`config.mk`:
```
export PLATFORM = asap7
export DESIGN_NAME = regfile_shadow
export DESIGN_NICKNAME = d
export VERILOG_FILES = /design/src/rtl/regfile_pkg.sv /design/src/rtl/regfile_ptr.sv /design/src/rtl/regfile_shadow.sv
export SDC_FILE = /design/constraint.sdc
export NUM_CORES = 1
export LEC_CHECK = 0
export BUFFER_PORTS_ARGS = -buffer_cell BUFx2_ASAP7_75t_R
export CAP_MARGIN = 10
export CELL_PAD_IN_SITES_DETAIL_PLACEMENT = 1
export CELL_PAD_IN_SITES_GLOBAL_PLACEMENT = 1
export CORE_MARGIN = 2
export CORE_UTILIZATION = 45
export CORNER = WC
export CTS_CLUSTER_SIZE = 24
export DETAILED_ROUTE_END_ITERATION = 16
export PLACE_DENSITY_LB_ADDON = 0.1
export SLEW_MARGIN = 5
export SYNTH_ARGS = -nofsm -noshare
export SYNTH_HDL_FRONTEND = slang
export SYNTH_SLANG_ARGS = --single-unit
export TNS_END_PERCENT = 30
```
`constraint.sdc`:
```
# times in ps, capacitances in fF
create_clock -name clk_i -period 1050 [get_ports clk_i]
set_input_delay 105 -clock clk_i [delete_from_list [all_inputs] [get_ports clk_i]]
set_output_delay 105 -clock clk_i [all_outputs]
set_load 1 [all_outputs]
```
`src/rtl/regfile_pkg.sv`:
```
// Shared constants for the LED controller register file: address map,
// fixed register indices and revision.
package regfile_pkg;

  localparam int unsigned ADDR_STATUS = 0;
  localparam int unsigned ADDR_REV    = 1;
  localparam int unsigned ADDR_BASE   = 2;

  localparam int unsigned T0H      = 0;
  localparam int unsigned T0L      = 1;
  localparam int unsigned T1H      = 2;
  localparam int unsigned T1L      = 3;
  localparam int unsigned CHAN_LEN = 4;
  localparam int unsigned CHAN_CNT = 5;

  // Project revision, reported as {REV_MAJOR, REV_MINOR}.
  localparam logic [3:0] REV_MAJOR = 4'd1;
  localparam logic [3:0] REV_MINOR = 4'd2;

endpackage

```
`src/rtl/regfile_ptr.sv`:
```
// Host access pointer: load, post-increment, and wrap within the writable bank.
module regfile_ptr
  import regfile_pkg::*;
#(
  parameter int unsigned ADDR_W  = 4,
  parameter int unsigned REG_NUM = 6
) (
  input  logic              clk_i,
  input  logic              rst_n_i,
  input  logic              ptr_ld_i,
  input  logic [ADDR_W-1:0] ptr_i,
  input  logic              step_i,
  output logic [ADDR_W-1:0] ptr_o
);

  localparam logic [ADDR_W-1:0] FirstAddr = ADDR_W'(ADDR_BASE);
  localparam logic [ADDR_W-1:0] LastAddr  = ADDR_W'(ADDR_BASE + REG_NUM - 1);

  logic [ADDR_W-1:0] ptr_d, ptr_q;

  // Bursts past the last writable register cycle back to the first one.
  always_comb begin
    ptr_d = ptr_q;
    if (ptr_ld_i) begin
      ptr_d = ptr_i;
    end else if (step_i) begin
      ptr_d = (ptr_q == LastAddr) ? FirstAddr : ptr_q + ADDR_W'(1);
    end
  end

  always_ff @(posedge clk_i or negedge rst_n_i) begin
    if (!rst_n_i) begin
      ptr_q <= '0;
    end else begin
      ptr_q <= ptr_d;
    end
  end

  assign ptr_o = ptr_q;

endmodule

```
`src/rtl/regfile_shadow.sv`:
```
// Shadowed register file: host writes land in shadow, copied to active only
// while the output engine is idle so timing never changes mid-frame.
module regfile_shadow
  import regfile_pkg::*;
#(
  parameter int unsigned REG_NUM = 6,
  parameter int unsigned DATA_W  = 8,
  parameter int unsigned ADDR_W  = 4,
  parameter int unsigned CHAN_W  = 4
) (
  input  logic              clk_i,
  input  logic              rst_n_i,
  input  logic              ptr_ld_i,
  input  logic [ADDR_W-1:0] ptr_i,
  input  logic              wr_en_i,
  input  logic [DATA_W-1:0] wr_data_i,
  input  logic              rd_en_i,
  output logic [DATA_W-1:0] rd_data_o,
  output logic              rd_valid_o,
  input  logic              engine_idle_i,
  output logic              pending_o,
  output logic              commit_o,
  output logic [DATA_W-1:0] t0h_time_o,
  output logic [DATA_W:0]   t0s_time_o,
  output logic [DATA_W-1:0] t1h_time_o,
  output logic [DATA_W:0]   t1s_time_o,
  output logic [DATA_W-1:0] chan_len_o,
  output logic [CHAN_W-1:0] chan_cnt_o
);

  logic [ADDR_W-1:0] ptr_q;
  logic              rd_acc, wr_acc, wr_hit, commit;
  logic [DATA_W-1:0] rd_mux;
  logic [DATA_W-1:0] shadow_q [REG_NUM];
  logic [DATA_W-1:0] active_q [REG_NUM];
  logic [DATA_W-1:0] rd_data_q;
  logic              rd_valid_q, pending_q, commit_q;
  logic [DATA_W:0]   t0s_q, t1s_q;
  logic              unused_active;

  // A pointer load takes the whole cycle; any rd/wr alongside it is dropped.
  assign rd_acc = rd_en_i & ~ptr_ld_i;
  assign wr_acc = wr_en_i & ~ptr_ld_i;
  assign commit = engine_idle_i & pending_q;

  regfile_ptr #(
    .ADDR_W  (ADDR_W),
    .REG_NUM (REG_NUM)
  ) u_ptr (
    .clk_i    (clk_i),
    .rst_n_i  (rst_n_i),
    .ptr_ld_i (ptr_ld_i),
    .ptr_i    (ptr_i),
    .step_i   (rd_acc | wr_acc),
    .ptr_o    (ptr_q)
  );

  always_comb begin
    rd_mux = '0;
    wr_hit = 1'b0;
    if (ptr_q == ADDR_W'(ADDR_STATUS)) begin
      rd_mux = DATA_W'(pending_q);
    end else if (ptr_q == ADDR_W'(ADDR_REV)) begin
      rd_mux = DATA_W'({REV_MAJOR, REV_MINOR});
    end
    for (int unsigned i = 0; i < REG_NUM; i++) begin
      if (ptr_q == ADDR_W'(ADDR_BASE + i)) begin
        rd_mux = shadow_q[i];
        wr_hit = wr_acc;
      end
    end
  end

  always_ff @(posedge clk_i or negedge rst_n_i) begin
    if (!rst_n_i) begin
      for (int unsigned i = 0; i < REG_NUM; i++) begin
        shadow_q[i] <= '0;
      end
    end else begin
      for (int unsigned i = 0; i < REG_NUM; i++) begin
        if (wr_acc && (ptr_q == ADDR_W'(ADDR_BASE + i))) begin
          shadow_q[i] <= wr_data_i;
        end
      end
    end
  end

  // Commit copies the pre-write shadow; a same-edge write is picked up next time.
  always_ff @(posedge clk_i or negedge rst_n_i) begin
    if (!rst_n_i) begin
      for (int unsigned i = 0; i < REG_NUM; i++) begin
        active_q[i] <= '0;
      end
    end else if (commit) begin
      for (int unsigned i = 0; i < REG_NUM; i++) begin
        active_q[i] <= shadow_q[i];
      end
    end
  end

  always_ff @(posedge clk_i or negedge rst_n_i) begin
    if (!rst_n_i) begin
      rd_data_q  <= '0;
      rd_valid_q <= 1'b0;
      pending_q  <= 1'b0;
      commit_q   <= 1'b0;
      t0s_q      <= '0;
      t1s_q      <= '0;
    end else begin
      if (rd_acc) begin
        rd_data_q <= rd_mux;
      end
      rd_valid_q <= rd_acc;
      pending_q  <= wr_hit | (pending_q & ~commit);
      commit_q   <= commit;
      t0s_q      <= {1'b0, active_q[T0H]} + {1'b0, active_q[T0L]};
      t1s_q      <= {1'b0, active_q[T1H]} + {1'b0, active_q[T1L]};
    end
  end

  // Channel count only exposes the low bits; extra GP registers have no output.
  always_comb begin
    unused_active = ^active_q[CHAN_CNT];
    for (int unsigned i = CHAN_CNT + 1; i < REG_NUM; i++) begin
      unused_active = unused_active ^ (^active_q[i]);
    end
  end

  assign rd_data_o  = rd_data_q;
  assign rd_valid_o = rd_valid_q;
  assign pending_o  = pending_q;
  assign commit_o   = commit_q;
  assign t0h_time_o = active_q[T0H];
  assign t0s_time_o = t0s_q;
  assign t1h_time_o = active_q[T1H];
  assign t1s_time_o = t1s_q;
  assign chan_len_o = active_q[CHAN_LEN];
  assign chan_cnt_o = active_q[CHAN_CNT][CHAN_W-1:0];

endmodule

```
`asap7_excerpts/config.mk`:
```
# Excerpt of asap7/config.mk
# The design's config.mk overrides what is set with ?=.
export DONT_USE_CELLS          = *x1p*_ASAP7* *xp*_ASAP7*
export DONT_USE_CELLS          += SDF* ICG*
export IO_PLACER_H             ?= M4
export IO_PLACER_V             ?= M5
export MIN_ROUTING_LAYER       ?= M2
export MIN_CLK_ROUTING_LAYER   ?= M4
export MAX_ROUTING_LAYER       ?= M7
```
`asap7_excerpts/tech.lef`:
```
# Excerpt of asap7/lef/asap7_tech_1x_201209.lef
LAYER M1
  TYPE ROUTING ;
  DIRECTION VERTICAL ;
  PITCH 0.036 ;
  WIDTH 0.018 ;
END M1
LAYER M2
  TYPE ROUTING ;
  DIRECTION HORIZONTAL ;
  WIDTH 0.018 ;
  PITCH 0.045 0.036 ;
END M2
LAYER M3
  TYPE ROUTING ;
  DIRECTION VERTICAL ;
  PITCH 0.036 ;
  WIDTH 0.018 ;
END M3
LAYER M4
  TYPE ROUTING ;
  DIRECTION HORIZONTAL ;
  PITCH 0.048 ;
  WIDTH 0.024 ;
END M4
LAYER M5
  TYPE ROUTING ;
  DIRECTION VERTICAL ;
  PITCH 0.048 ;
  WIDTH 0.024 ;
END M5
LAYER M6
  TYPE ROUTING ;
  DIRECTION HORIZONTAL ;
  PITCH 0.064 ;
  WIDTH 0.032 ;
END M6
LAYER M7
  TYPE ROUTING ;
  DIRECTION VERTICAL ;
  PITCH 0.064 ;
  WIDTH 0.032 ;
  TYPE ROUTING ;
  DIRECTION VERTICAL ;
END M7
# Excerpt of asap7/lef/asap7sc7p5t_28_R_1x_220121a.lef
SITE asap7sc7p5t
  CLASS CORE ;
  SIZE 0.054 BY 0.270 ;
END asap7sc7p5t
```
`asap7_excerpts/setRC.tcl`:
```
# Excerpt of asap7/setRC.tcl
# Resistance in kohm and capacitance in fF, per um of wire. Final timing uses extracted values instead.
set_layer_rc -layer M2 -resistance 4.62311E-02 -capacitance 1.84542E-01
set_layer_rc -layer M3 -resistance 3.63251E-02 -capacitance 1.53955E-01
set_layer_rc -layer M4 -resistance 2.03083E-02 -capacitance 1.89434E-01
set_layer_rc -layer M5 -resistance 1.93005E-02 -capacitance 1.71593E-01
set_layer_rc -layer M6 -resistance 1.18619E-02 -capacitance 1.76146E-01
set_layer_rc -layer M7 -resistance 1.25311E-02 -capacitance 1.47030E-01
set_wire_rc -signal -resistance 3.23151E-02 -capacitance 1.73323E-01
set_wire_rc -clock -resistance 5.13971E-02 -capacitance 1.44549E-01
```
`asap7_excerpts/cells.lib`:
```
/* An excerpt, not the whole library; the values are those that the flow read. Cells: for some kinds
   of gate, the type with the most instances after synthesis of run 1. Some cells of the worst setup
   path after synthesis of run 1 are included. Delay tables are given for some arcs of that path,
   cut to the rows and columns near its slews and loads. Of an arc's conditions, only those that set
   its delay on the path are kept. The other tables are samples, cut to their first index points.
   All files have the units and conditions of the first. Other cells, attributes and tables are
   omitted. */
/* asap7/lib/NLDM/asap7sc7p5t_INVBUF_RVT_SS_nldm_220122.lib.gz */
library (asap7sc7p5t_INVBUF_RVT_SS_nldm_211120) {
  delay_model : table_lookup;
  capacitive_load_unit (1,ff);
  leakage_power_unit : "1pW";
  time_unit : "1ps";
  voltage_unit : "1V";
  nom_temperature : 100;
  nom_voltage : 0.63;
  operating_conditions (PVT_0P63V_100C) {
    process : 1;
    temperature : 100;
    voltage : 0.63;
  }
  lu_table_template (delay_template_7x7_x1) {
    variable_1 : input_net_transition;
    variable_2 : total_output_net_capacitance;
  }
  cell (INVx1_ASAP7_75t_R) {
    area : 0.04374;
    leakage_power () {
      value : 707.158;
    }
    pin (Y) {
      direction : output;
      function : "!A";
      timing () {
        related_pin : "A";
        timing_sense : negative_unate;
        timing_type : combinational;
        cell_rise (delay_template_7x7_x1) {
          index_1 ("10, 20");
          index_2 ("0.72, 1.44");
          values ( \
            "11.7055, 16.4251", \
            "15.21, 20.0288" \
          );
        }
      }
    }
    pin (A) {
      direction : input;
      capacitance : 0.578766;
    }
  }
}
/* asap7/lib/NLDM/asap7sc7p5t_OA_RVT_SS_nldm_211120.lib.gz */
library (asap7sc7p5t_OA_RVT_SS_nldm_211120) {
  lu_table_template (delay_template_7x7_x1) {
    variable_1 : input_net_transition;
    variable_2 : total_output_net_capacitance;
  }
  power_lut_template (power_template_7x7_x1) {
    variable_1 : input_transition_time;
    variable_2 : total_output_net_capacitance;
  }
  cell (OA21x2_ASAP7_75t_R) {
    area : 0.10206;
    leakage_power () {
      value : 2495.68;
    }
    pin (Y) {
      direction : output;
      function : "(A1 * B) + (A2 * B)";
      internal_power () {
        related_pin : "B";
        when : "(!A1 * A2)";
        rise_power (power_template_7x7_x1) {
          index_1 ("5, 10");
          index_2 ("1.44, 2.88, 5.76");
          values ( \
            "0.137654, 0.143701, 0.149335", \
            "0.135728, 0.141562, 0.147293" \
          );
        }
      }
    }
    pin (A1) {
      direction : input;
      capacitance : 0.513005;
    }
    pin (A2) {
      direction : input;
      capacitance : 0.542924;
    }
    pin (B) {
      direction : input;
      capacitance : 0.531608;
    }
  }
  cell (OA22x2_ASAP7_75t_R) {
    area : 0.1458;
    pin (Y) {
      direction : output;
      function : "(A1 * B1) + (A1 * B2) + (A2 * B1) + (A2 * B2)";
      timing () {
        related_pin : "B2";
        timing_sense : positive_unate;
        timing_type : combinational;
        when : "(A1 * !A2 * !B1)";
        cell_fall (delay_template_7x7_x1) {
          index_1 ("40, 80, 160");
          index_2 ("1.44, 2.88");
          values ( \
            "50.3226, 55.7934", \
            "61.493, 67.2732", \
            "77.122, 83.2988" \
          );
        }
      }
    }
    pin (A1) {
      direction : input;
      capacitance : 0.505509;
    }
    pin (A2) {
      direction : input;
      capacitance : 0.543659;
    }
    pin (B1) {
      direction : input;
      capacitance : 0.46075;
    }
    pin (B2) {
      direction : input;
      capacitance : 0.51334;
    }
  }
}
/* asap7/lib/NLDM/asap7sc7p5t_SEQ_RVT_SS_nldm_220123.lib */
library (asap7sc7p5t_SEQ_RVT_SS_nldm_220123) {
  lu_table_template (delay_template_7x7) {
    variable_1 : input_net_transition;
    variable_2 : total_output_net_capacitance;
  }
  power_lut_template (passive_power_template_7x1) {
    variable_1 : input_transition_time;
  }
  cell (DFFASRHQNx1_ASAP7_75t_R) {
    area : 0.37908;
    leakage_power () {
      value : 4004.39;
    }
    pin (QN) {
      direction : output;
      function : "IQN";
      timing () {
        related_pin : "CLK";
        timing_sense : non_unate;
        timing_type : rising_edge;
        cell_fall (delay_template_7x7) {
          index_1 ("5, 10");
          index_2 ("2.88, 5.76");
          values ( \
            "103.894, 124.444", \
            "105.75, 126.286" \
          );
        }
      }
    }
    pin (CLK) {
      direction : input;
      capacitance : 0.433982;
      internal_power () {
        when : "(!D * !RESETN * !SETN * !QN)";
        rise_power (passive_power_template_7x1) {
          index_1 ("5, 10");
          values ( \
            "0.212268, 0.210696" \
          );
        }
      }
    }
    pin (D) {
      direction : input;
      capacitance : 0.527811;
    }
    pin (RESETN) {
      direction : input;
      capacitance : 0.704025;
    }
    pin (SETN) {
      direction : input;
      capacitance : 1.02641;
    }
    ff (IQN,IQNN) {
      clear : "!SETN";
      clocked_on : "CLK";
      next_state : "!D";
      preset : "!RESETN";
    }
  }
}
/* asap7/lib/NLDM/asap7sc7p5t_SIMPLE_RVT_SS_nldm_211120.lib.gz */
library (asap7sc7p5t_SIMPLE_RVT_SS_nldm_211120) {
  lu_table_template (delay_template_7x7_x1) {
    variable_1 : input_net_transition;
    variable_2 : total_output_net_capacitance;
  }
  cell (FAx1_ASAP7_75t_R) {
    area : 0.20412;
    pin (CON) {
      direction : output;
      function : "(!A * !B) + (!A * !CI) + (!B * !CI)";
      timing () {
        related_pin : "CI";
        timing_sense : negative_unate;
        timing_type : combinational;
        when : "(A * !B)";
        cell_fall (delay_template_7x7_x1) {
          index_1 ("10, 20, 40");
          index_2 ("0.72, 1.44, 2.88, 5.76");
          values ( \
            "21.6189, 28.1491, 41.0496, 66.4891", \
            "24.8813, 31.3667, 44.2687, 69.6948", \
            "31.6799, 38.2585, 50.8605, 76.6521" \
          );
        }
      }
    }
    pin (SN) {
      direction : output;
      function : "(A * B * !CI) + (A * !B * CI) + (!A * B * CI) + (!A * !B * !CI)";
    }
    pin (A) {
      direction : input;
      capacitance : 1.68142;
    }
    pin (B) {
      direction : input;
      capacitance : 1.83977;
    }
    pin (CI) {
      direction : input;
      capacitance : 1.3961;
    }
  }
  cell (MAJx2_ASAP7_75t_R) {
    area : 0.13122;
    pin (Y) {
      direction : output;
      function : "(A * B) + (A * C) + (B * C)";
      timing () {
        related_pin : "C";
        timing_sense : positive_unate;
        timing_type : combinational;
        when : "(!A * B)";
        cell_fall (delay_template_7x7_x1) {
          index_1 ("10, 20, 40, 80");
          index_2 ("1.44, 2.88");
          values ( \
            "42.5983, 48.054", \
            "45.5792, 51.0205", \
            "50.9122, 56.3438", \
            "59.708, 65.3224" \
          );
        }
      }
    }
    pin (A) {
      direction : input;
      capacitance : 0.55588;
    }
    pin (B) {
      direction : input;
      capacitance : 1.04623;
    }
    pin (C) {
      direction : input;
      capacitance : 0.882621;
    }
  }
  cell (NAND2x1_ASAP7_75t_R) {
    area : 0.08748;
    leakage_power () {
      value : 1019.9;
    }
    pin (Y) {
      direction : output;
      function : "(!A) + (!B)";
    }
    pin (A) {
      direction : input;
      capacitance : 0.924899;
    }
    pin (B) {
      direction : input;
      capacitance : 0.924444;
    }
  }
  cell (OR2x2_ASAP7_75t_R) {
    area : 0.08748;
    pin (Y) {
      direction : output;
      function : "(A) + (B)";
      timing () {
        related_pin : "A";
        timing_sense : positive_unate;
        timing_type : combinational;
        cell_fall (delay_template_7x7_x1) {
          index_1 ("5, 10, 20, 40");
          index_2 ("1.44, 2.88, 5.76");
          values ( \
            "35.482, 40.6937, 49.3193", \
            "36.8618, 42.101, 50.722", \
            "39.4118, 44.6492, 53.2617", \
            "44.2834, 49.4875, 58.1488" \
          );
        }
      }
    }
    pin (A) {
      direction : input;
      capacitance : 0.473034;
    }
    pin (B) {
      direction : input;
      capacitance : 0.486821;
    }
  }
}
```
The excerpt's cells in the synthesized netlist of run 1

Cells by type:

| library cell                  | number | area of all instances (um2) |
|---|---|---|
| DFFASRHQNx1                   | 125    | 47.385 |
| INVx1                         | 77     | 3.368 |
| OA21x2                        | 76     | 7.757 |
| NAND2x1                       | 67     | 5.861 |
| OA22x2                        | 15     | 2.187 |
| MAJx2                         | 12     | 1.575 |
| OR2x2                         | 6      | 0.525 |
| FAx1                          | 4      | 0.816 |
| types not in the excerpt (27) | 214    | 23.824 |
| all cells                     | 596    | 93.297 |

Cell delays on the worst setup path before layout of run 1

Ideal clock, no wire load.

Path type: flip-flop to flip-flop
Launch clock arrival: 0.0 ps

Arcs:

| library cell | arc     | edge in and out | slew at the input (ps) | fanout | output load (fF) | arc delay (ps) |
|---|---|---|---|---|---|---|
| DFFASRHQNx1  | CLK->QN | rise->fall      | 0.0                    | 4      | 3.81             | 108.7 |
| OA22x2       | B2->Y   | fall->fall      | 68.8                   | 3      | 1.38             | 58.1 |
| OR2x2        | A->Y    | fall->fall      | 19.8                   | 1      | 0.88             | 37.3 |
| MAJx2        | C->Y    | fall->fall      | 14.8                   | 1      | 0.58             | 40.8 |
| INVx1        | A->Y    | fall->rise      | 16.1                   | 1      | 1.39             | 18.3 |
| FAx1         | CI->CON | rise->fall      | 24.7                   | 2      | 1.77             | 36.0 |
| MAJx2        | C->Y    | fall->fall      | 55.7                   | 1      | 0.88             | 52.2 |
| MAJx2        | C->Y    | fall->fall      | 16.5                   | 2      | 1.78             | 45.8 |
| MAJx2        | C->Y    | fall->fall      | 22.0                   | 1      | 0.88             | 44.0 |
| MAJx2        | C->Y    | fall->fall      | 18.0                   | 1      | 0.58             | 41.7 |
| INVx1        | A->Y    | fall->rise      | 15.7                   | 1      | 0.53             | 12.4 |

Arrival time: 495.4 ps
Data required time: 1015.9 ps
Slack: 520.5 ps

==> metrics.md, run 1 <==
| Metric | Value |
|---|---|
| Final Slew Violations | 0 |
| Die Span Y | 18.40 um |
| Status | finished, final reports clean |
| Initial Utilization | 0.4644 |
| Antenna cells | 0 |
| TritonRoute pass-1 iters | 4 |
| Placed Area | 101.5 um^2 |
| Share of layout cells above drive strength 1 | 0.3511 |
| Skew-Pair Late Insertion Delay | 122 ps |
| Synthesized area per cell | 0.1565 um^2 |
| WS Path Type | reg -> reg |
| Die W | 18.40 um |
| Period utilization | 0.6239 |
| Vias per inst | 6.847 |
| TritonCTS clock tree | built |
| Leakage | 0.9661 uW |
| Largest net degree at the start of global routing | 83 |
| # resized after CTS | 0 |
| Area Growth Syn to Fin | 14.57% |
| Setup TNS | 0 ps |
| Achievable frequency | 1.526 GHz |
| Max cap viols | 0 |
| Site Rows | 52 |
| Min Tclk post-route | 655.1 ps |
| Global Route Usage Sum | 0.07161 |
| Wirelength per Cell | 2.275 um |
| Bufs on Longest Clock Path | 2 |
| Final Cell Area | 106.9 um^2 |
| Netlist cell types | 35 |
| Core area | 200.9 um^2 |
| Die ar. | 338.5 um^2 |
| First-pass GRT wire length | 3116 um |
| Post-CTS setup buffers | 0 |
| Cells after Synth | 596 |
| Netlist Area Pre-Place | 93.30 um^2 |
| CTS clk-pin slew, worst paths | 22 ps |
| Worst min path class | in -> reg |
| Crit Path Max Fanout | 42 |
| Worst-case vdd ir drop | 1.471 mV |
| Number of global-route vias before repair | 5572 |
| Cts bufs inserted | 17 |
| Worst path arrival time | 742 ps |
| Port Buffers | 74 |
| Synth warnings | 1 |
| Final hold violations | 0 |
| Dpl hpwl | 1503 um |
| Seq/Total Area, Yosys | 0.5079 |
| Root Buffer | BUFx4 |
| Slew Limit Headroom | 0.1669 |
| Routed Wire Length | 1986 um |
| Synthesis-stage register bit count | 125 |
| CTS Sinks | 125 |
| Hold_ws | 12.15 ps |
| Boundary pin count | 75 |
| Vias | 5977 |
| DRT iter0 DRCs | 212 |
| Worst EP required | 1137 ps |
| Worst slew pin tran | 266.6 ps |
| PwrDens | 5446 nW/um^2 |
| Antenna Violating Nets Remaining | 0 |
| Fillers | 1330 |
| RePlAce Congestion | 0.5864 |
| Layout Skew | 8.463 ps |
| Worst setup SP type | flop |
| RSZ-0062 raised after global routing | no |
| Residual DRC | 0 |
| H-tree depth | 4 |
| Setup violators final | 0 |
| Worst Setup End Kind | flop |
| Final nets | 780 |
| Grt total ovfl | 0 |
worst max-delay path, cell delays in order (launching register included):
cell and delay, ps:
DFFASRHQNx1 94, INVx2 45, NAND2x1 139, INVx3 146
BUFx2 107, NAND2x1 36, OA21x2 37
per-layer routing:
layer,wire length (um),track usage
M7,0,0
M6,0,0
M5,63,0.02209
M4,130,0.02068
M3,1012,0.1483
M2,780,0.1575
synth_stat cells (all sizes together):
| library cell | instances | area, um^2 |
|---|---|---|
| TIEHI | 1 | 0.04374 |
| AND5 | 2 | 0.5832 |
| AND2 | 3 | 0.2624 |
| AO221 | 4 | 0.5832 |
| INV | 82 | 3.703 |
| OA21 | 76 | 7.757 |
| NAND2 | 67 | 5.861 |
| AO21 | 20 | 1.750 |
| OA222 | 5 | 0.8748 |
| DFFASRHQN | 125 | 47.39 |
| MAJ | 12 | 1.575 |
| AOI22 | 4 | 0.5832 |
| OAI21 | 2 | 0.2333 |
| OR2 | 6 | 0.5249 |
| BUF | 58 | 5.934 |
| XNOR2 | 13 | 2.114 |
| OR3 | 9 | 0.8165 |
| OR4 | 8 | 0.8165 |
| OR5 | 2 | 0.2333 |
| AOI21 | 16 | 1.866 |
| XOR2 | 10 | 1.604 |
| AND3 | 14 | 1.225 |
| AO32 | 6 | 0.6998 |
| FA | 4 | 0.8165 |
| OA22 | 15 | 2.187 |
| NOR2 | 16 | 1.400 |
| OA211 | 16 | 1.866 |
flip-flops by register name, summed over array words and instances, names as in the netlist, 8 cells and up:
register,count
t0h_time_o,8
active_q,16
rd_data_o,8
chan_len_o,8
shadow_q,48
t0s_time_o,9
t1s_time_o,9
t1h_time_o,8
worst paths after layout:
check / end / cells past startpoint / slack (ps) / start
max: chan_cnt_o[2] / 6 / 395 / pending_o
min: u_ptr.ptr_o[3] / 2 / 12 / ptr_i[3]
max reg2reg: chan_cnt_o[2] / 6 / 395 / pending_o
min reg2reg: rd_data_o[1] / 1 / 83 / rd_data_o[1]
max in group asynchronous: rd_valid_o / 3 / 814 / rst_n_i
min in group asynchronous: t1s_time_o[3] / 2 / 21 / rst_n_i
logic make-up after synthesis:
| kind of cell | synth area share |
|---|---|
| other cells | 0.0004688 |
| buf+inv | 0.1033 |
| simple gates | 0.1256 |
| compound gates | 0.1972 |
| xor+xnor | 0.03985 |
| fa+ha+maj | 0.02563 |
| flops | 0.5079 |
report_power, final:
part	internal, uW	switching [uW]	total (uW)
logic	129	80.7	210
clock network	78.8	42.2	121
registers	194	57.2	251
total	401	180	582
cell type report:
| class | count | area [um^2] | area share |
|---|---|---|---|
| Tap cell | 104 | 3.033 | 0.02837 |
| Timing Repair Buffer | 77 | 5.701 | 0.05334 |
| Clock buffer | 27 | 5.132 | 0.04802 |
| Sequential cell | 125 | 47.39 | 0.4433 |
| Tie cell | 125 | 5.468 | 0.05115 |
| Clock inverter | 3 | 0.2187 | 0.002046 |
| Multi-Input combinational cell | 330 | 36.23 | 0.3390 |
| Inverter | 82 | 3.718 | 0.03478 |
cells in the final DEF (no fill, tap or decap), drive strengths merged, types with 8 or more instances in the layout:
| cell | n |
|---|---|
| OA21 | 76 |
| XNOR2 | 13 |
| MAJ | 12 |
| TIEHI | 125 |
| OA211 | 16 |
| NAND2 | 67 |
| XOR2 | 10 |
| AO21 | 20 |
| DFFASRHQN | 125 |
| NOR2 | 16 |
| OR3 | 9 |
| AND3 | 14 |
| INV | 85 |
| BUF | 104 |
| AOI21 | 16 |
| OA22 | 15 |
| OR4 | 8 |
metrics by stage:
stage / instances / total power [uW] / setup WS, ps / utilization
floorplan: 720 / 428.9 / 520.5 / -
global placement: 842 / 461.4 / 399.2 / 0.5050
detailed placement: 842 / 465.9 / 380.2 / 0.5050
CTS: 873 / 586.8 / 398.9 / 0.5320
global route: 873 / 604.0 / 366.6 / 0.5320
finish: 873 / 582.1 / 394.9 / 0.5320
what timing repair did:
item	CTS	global route
setup endpoints to repair	0	0
hold endpoints to repair	2	0
hold buffers	1	0
No activity file was read; power rests on OpenSTA's default activity.
==> run 2: changes to the inputs <==
--- a/config.mk
+++ b/config.mk
@@ -10,7 +10,7 @@
 export CELL_PAD_IN_SITES_DETAIL_PLACEMENT = 1
 export CELL_PAD_IN_SITES_GLOBAL_PLACEMENT = 1
 export CORE_MARGIN = 2
-export CORE_UTILIZATION = 45
+export CORE_UTILIZATION = 44
 export CORNER = WC
 export CTS_CLUSTER_SIZE = 24
 export DETAILED_ROUTE_END_ITERATION = 16
==> constraint.sdc (replaced) <==
# times in ps, capacitances in fF
create_clock -name clk_i -period 560 [get_ports clk_i]
set_input_delay 56 -clock clk_i [delete_from_list [all_inputs] [get_ports clk_i]]
set_output_delay 56 -clock clk_i [all_outputs]
set_load 1 [all_outputs]
==> run 2 against run 1 <==
Effect of this change:
- die area rose by 1.8%
- flip-flop and latch count did not move
- non-clock buffer count is 44 higher
- cell count is 5.4% higher
- fmax up 20%
- wire length increased by 3.3%
- setup slack worse by 380 ps
- count of clock-buffer cells in the layout grew 1
- power up 88%
- combinational power up 96%
- largest cell class unchanged
- highest routed layer unchanged
==> metrics.md, run 2 (synthesis results as in run 1) <==
| Metric | Value |
|---|---|
| Port Buffers | 74 |
| Most numerous cell on the critical path | MAJx2 |
| Antenna Violating Nets Remaining | 0 |
| Leakage | 1.024 uW |
| Initial Utilization | 0.4505 |
| Seq pwr share | 0.422 |
| Worst slew pin tran | 225.5 ps |
| Setup violators final | 0 |
| Crit Path Max Fanout | 4 |
| Root Buffer | BUFx4 |
| CTS clk-pin slew, worst paths | 21 ps |
| H-tree depth | 4 |
| Worst path arrival time | 633 ps |
| Core area | 207.1 um^2 |
| Cts bufs inserted | 17 |
| Combinational share of power | 0.377 |
| Clock network power share | 0.202 |
| FF-to-FF setup slack | 16 ps |
| Final Slew Violations | 0 |
| Wirelength per Cell | 2.230 um |
| Max cap viols | 0 |
| Final core occ | 0.5329 |
| DRT iter0 DRCs | 147 |
| Worst EP required | 649 ps |
| Residual DRC | 0 |
| Die Span Y | 18.56 um |
| Antenna cells | 0 |
| Bufs on Longest Clock Path | 2 |
| Post-CTS setup buffers | 0 |
| Worst-case vdd ir drop | 2.447 mV |
| Cell Chain, Critical Path | OA22x2 -> OR2x2 -> MAJx2 -> INVx1 -> FAx1 -> MAJx2 -> MAJx2 -> MAJx2 -> MAJx2 -> INVx1 |
| WS Path Type | reg -> reg |
| DR WL M3 | 1055 um |
| Reg2Reg Depth | 10 |
| Number of global-route vias before repair | 5829 |
| Vias | 6166 |
| Worst Setup SP | active_q[33] |
| Final worst setup slack | 16.18 ps |
| Grt total ovfl | 0 |
| Worst min path class | in -> reg |
| PwrDens | 9922 nW/um^2 |
| CTS Sinks | 125 |
| Final hold violations | 0 |
| DR WL M4 | 167 um |
| Site Rows | 53 |
| Critical path's slowest cell | DFFASRHQNx1 |
| Achievable frequency | 1.839 GHz |
| Wl on M2 | 775 um |
| Largest net degree at the start of global routing | 61 |
| Hold_buf cts | 24 |
| CP endpoint | t0s_time_o[8] |
| Min Tclk post-route | 543.8 ps |
| RR Endpoint | t0s_time_o[8] |
| RSZ-0062 raised after global routing | no |
| Share of layout cells above drive strength 1 | 0.3870 |
| Most frequent cells in the layout | DFFASRHQNx1 (125), TIEHIx1 (125), BUFx2 (117) |
| Worst setup SP type | flop |
| CP bufs+invs | 2 |
| Max reg flops | 48 |
| Largest register by flop count | shadow_q |
| TritonRoute pass-1 iters | 4 |
| First-pass GRT wire length | 3229 um |
| Worst r2r src | active_q[33] |
| Final nets | 824 |
| Setup TNS | 0 ps |
| Routed Wire Length | 2052 um |
| Switch share | 0.3094 |
| Boundary pin count | 75 |
| Biggest regs | shadow_q (48), active_q (16) |
| Family with the most delay on the worst path | adder cells |
| Die ar. | 344.5 um^2 |
| Slew Limit Headroom | 0.2955 |
| TritonCTS clock tree | built |
| Internal | 755.3 uW |
| RePlAce Congestion | 0.5821 |
| Area Growth Syn to Fin | 18.30% |
| Die W | 18.56 um |
| Layout Skew | 7.677 ps |
| Dpl hpwl | 1509 um |
| P_sw | 338.8 uW |
| Crit path depth | 10 |
| Vias per inst | 6.702 |
| Status | finished, final reports clean |
| Worst Setup End Kind | flop |
| Pre-CTS WS | 23.58 ps |
| CP peak stage delay | 112 ps |
| Global Route Usage Sum | 0.07370 |
| Period utilization | 0.9711 |
| Skew-Pair Late Insertion Delay | 122 ps |
==> run 2: cell types whose count changed in the layout (fill, tap and decap cells not counted) <==
cell	change
INVx3	-1
BUFx3	+2
BUFx10	-1
INVx5	+1
BUFx6f	+3
BUFx2	+41
==> run 2: worst min path at each step <==
stage | from | end | cells after the start
after floorplan | rst_n_i | active_q[16] | 0
after global placement | rd_data_o[1] | rd_data_o[1] | 1
after detailed placement | rd_data_o[0] | rd_data_o[0] | 1
after CTS | wr_data_i[3] | shadow_q[19] | 3
after global routing | wr_data_i[2] | shadow_q[34] | 3
final | wr_data_i[2] | shadow_q[34] | 3
==> run 2: power by group through the flow <==
stage	registers (uW)	clock network, uW	logic (uW)
detailed placement	466	0	413
global route	470	231	437
CTS	463	223	418
finish	462	221	412
floorplan	441	0	362
global placement	464	0	407
==> run 2: final cells by class <==
type / count / area (um^2)
fillers: 1399 / 96.72
tie cells: 125 / 5.468
clock buffers: 28 / 4.972
repair buffers: 121 / 9.258
multi-input cells: 330 / 36.23
flip-flops and latches: 125 / 47.39
clock inverters: 3 / 0.2479
well taps: 106 / 3.091
inverters: 82 / 3.718
==> run 2: worst register-to-register path, stage by stage (launching register included) <==
cell and delay (ps):
DFFASRHQNx1 112, OA22x2 59, OR2x2 38, MAJx2 42
INVx1 20, FAx1 41, MAJx2 55, MAJx2 47
MAJx2 45, MAJx2 42, INVx1 13
==> run 2: metal layers <==
layer | share of wire | global-route usage | vias up
M6 | 0 | 0 | 0
M4 | 0.081 | 0.02510 | 57
M2 | 0.38 | 0.1608 | 3585
M1 | - | - | 2231
M3 | 0.51 | 0.1550 | 293
M7 | 0 | 0 | -
M5 | 0.026 | 0.01767 | 0
==> run 2: through the flow <==
stage               std cells  hold WS (ps)  power (uW)  instance area (um^2)
CTS                       919         3.749        1104                 110.3
global placement          864         84.64       871.1                 103.2
floorplan                 720         27.75       803.3                 98.72
detailed placement        864         84.55       879.6                 103.2
finish                    920         7.539        1095                 110.4
global route              920         2.429        1137                 110.4
==> run 3: changes to the inputs <==
--- a/config.mk
+++ b/config.mk
@@ -10,7 +10,7 @@
 export CELL_PAD_IN_SITES_DETAIL_PLACEMENT = 1
 export CELL_PAD_IN_SITES_GLOBAL_PLACEMENT = 1
 export CORE_MARGIN = 2
-export CORE_UTILIZATION = 44
+export CORE_UTILIZATION = 45
 export CORNER = WC
 export CTS_CLUSTER_SIZE = 24
 export DETAILED_ROUTE_END_ITERATION = 16
==> constraint.sdc (replaced) <==
# times in ps, capacitances in fF
create_clock -name clk_i -period 650 [get_ports clk_i]
set_input_delay 65 -clock clk_i [delete_from_list [all_inputs] [get_ports clk_i]]
set_output_delay 65 -clock clk_i [all_outputs]
set_load 1 [all_outputs]
==> run 3 against run 2 <==
Effect of this change:
- count of clock-buffer cells in the layout did not move
- first-iteration DRC count shrank 17%
- clock skew up 0.67 ps
- register-to-register slack better by 77 ps
- cell count down 2.9%
- die area is 1.7% lower
- sequential power fell by 13%
- setup slack improved by 77 ps
- fmax down 2.3%
- via count is 3.0% lower
- utilization grew 0.72 points
- largest power group unchanged
==> metrics.md, run 3 (synthesis results as in run 1) <==
| Metric | Value |
|---|---|
| Dpl hpwl | 1454 um |
| Setup violators final | 0 |
| RSZ-0062 raised after global routing | no |
| Cts bufs inserted | 17 |
| Worst slew pin tran | 232.3 ps |
| CP peak stage delay | 120 ps |
| PwrDens | 8689 nW/um^2 |
| Max reg flops | 48 |
| Period utilization | 0.8560 |
| Initial Utilization | 0.4644 |
| CTS Sinks | 125 |
| Number of global-route vias before repair | 5721 |
| Bufs on Longest Clock Path | 2 |
| Core area | 200.9 um^2 |
| Most frequent cells in the layout | DFFASRHQNx1 (125), TIEHIx1 (125), BUFx2 (96) |
| Final nets | 800 |
| Antenna Violating Nets Remaining | 0 |
| Family with the most delay on the worst path | adder cells |
| # resized after CTS | 0 |
| WS Path Type | reg -> reg |
| Final worst setup slack | 93.62 ps |
| Site Rows | 52 |
| CTS clk-pin slew, worst paths | 21 ps |
| Die Span Y | 18.40 um |
| Routed Wire Length | 1965 um |
| Hold_buf cts | 18 |
| Grt total ovfl | 0 |
| H-tree depth | 4 |
| CP bufs+invs | 2 |
| Worst min path class | in -> async |
| Leakage | 0.9917 uW |
| Root Buffer | BUFx4 |
| Area Growth Syn to Fin | 16.32% |
| Wirelength per Cell | 2.200 um |
| Layout Skew | 8.351 ps |
| Final Slew Violations | 0 |
| Placed Area | 101.6 um^2 |
| Skew-Pair Late Insertion Delay | 123 ps |
| Achievable frequency | 1.797 GHz |
| Biggest regs | shadow_q (48), active_q (16) |
| RePlAce Congestion | 0.5877 |
| Die W | 18.40 um |
| DRT iter0 DRCs | 122 |
| DR WL M4 | 144 um |
| Worst-case vdd ir drop | 2.178 mV |
| Share of layout cells above drive strength 1 | 0.3676 |
| Die ar. | 338.5 um^2 |
| Slew Limit Headroom | 0.2742 |
| Largest net degree at the start of global routing | 66 |
| Global Route Usage Sum | 0.07125 |
| TritonRoute pass-1 iters | 4 |
| Largest register by flop count | shadow_q |
| Vias | 5979 |
| DR WL M3 | 982 um |
| Pre-CTS WS | 99.19 ps |
| Boundary pin count | 75 |
| Most numerous cell on the critical path | MAJx2 |
| Min Tclk post-route | 556.4 ps |
| Final Cell Area | 108.5 um^2 |
| Worst EP required | 740 ps |
| Critical path's slowest cell | DFFASRHQNx1 |
| Max cap viols | 0 |
| Antenna cells | 0 |
| Final hold violations | 0 |
| Residual DRC | 0 |
| Setup TNS | 0 ps |
| Cell Chain, Critical Path | OA22x2 -> OR2x2 -> MAJx2 -> INVx1 -> FAx1 -> MAJx2 -> MAJx2 -> MAJx2 -> MAJx2 -> INVx1 |
| Worst setup SP type | flop |
| Post-CTS setup buffers | 0 |
| Wl on M2 | 786 um |
| Worst Setup End Kind | flop |
| TritonCTS clock tree | built |
| Crit Path Max Fanout | 4 |
| Worst path arrival time | 646 ps |
| Vias per inst | 6.695 |
| Port Buffers | 74 |
| First-pass GRT wire length | 3117 um |
| Status | finished, final reports clean |
-- run 3: cell types whose count changed in the layout (fill, tap and decap cells not counted), sizes merged --
cell  change
INV       -1
BUF      -24
-- run 3: through the flow --
| stage | hold slack (ps) | std cells | utilization | total power, uW |
|---|---|---|---|---|
| 2_1_floorplan | 36.75 | 720 | - | 692.2 |
| 3_3_place_gp | 83.52 | 843 | 0.5059 | 743.4 |
| 3_5_place_dp | 83.68 | 843 | 0.5059 | 749.7 |
| 4_1_cts | 0.4885 | 891 | 0.5394 | 949.5 |
| 5_1_grt | 8.653 | 893 | 0.5401 | 978.3 |
| 6_report | 12.96 | 893 | 0.5401 | 942.9 |
-- run 3: area by class of cell --
cell class              instances  area [um^2]
fillers                      1353        92.39
flip-flops and latches        125        47.39
multi-input cells             330        36.23
repair buffers                 97        7.261
tie cells                     125        5.468
clock buffers                  28        5.263
inverters                      82        3.718
well taps                     104        3.033
clock inverters                 2       0.1604
-- run 3: layer usage --
layer / global-route usage / part of all wire / vias up
M3: 0.1442 / 0.50 / 249
M2: 0.1600 / 0.40 / 3486
M1: - / - / 2181
M5: 0.01598 / 0.024 / 2
M6: 0.0003578 / 0 / 2
M4: 0.02628 / 0.073 / 59
M7: 0.0009977 / 0.0015 / -
-- run 3: report_power, final --
| group | switching [uW] | internal (uW) |
|---|---|---|
| logic | 130 | 209 |
| registers | 91.0 | 313 |
| clock network | 68.5 | 130 |
| total | 290 | 652 |
-- run 3: worst paths after layout --
kind                              start            end  slack, ps  cells past startpoint
min reg2reg                rd_data_o[0]   rd_data_o[0]         84                      1
max                        active_q[33]  t0s_time_o[8]         94                     10
min                             rst_n_i  t1s_time_o[6]         13                      3
max reg2reg                active_q[33]  t0s_time_o[8]         94                     10
max in group asynchronous       rst_n_i    shadow_q[2]        463                      4
min in group clk_i         wr_data_i[0]   shadow_q[16]         13                      3
-- run 3: worst register-to-register path, delay by kind of cell, from the launching register on --
family | cells | stage delay, ps
flip-flops | 1 | 120
AND/OR/NAND/NOR | 1 | 39
AO/OA/AOI/OAI | 1 | 62
adder cells (fa/ha/maj) | 6 | 272
buffers and inverters | 2 | 32
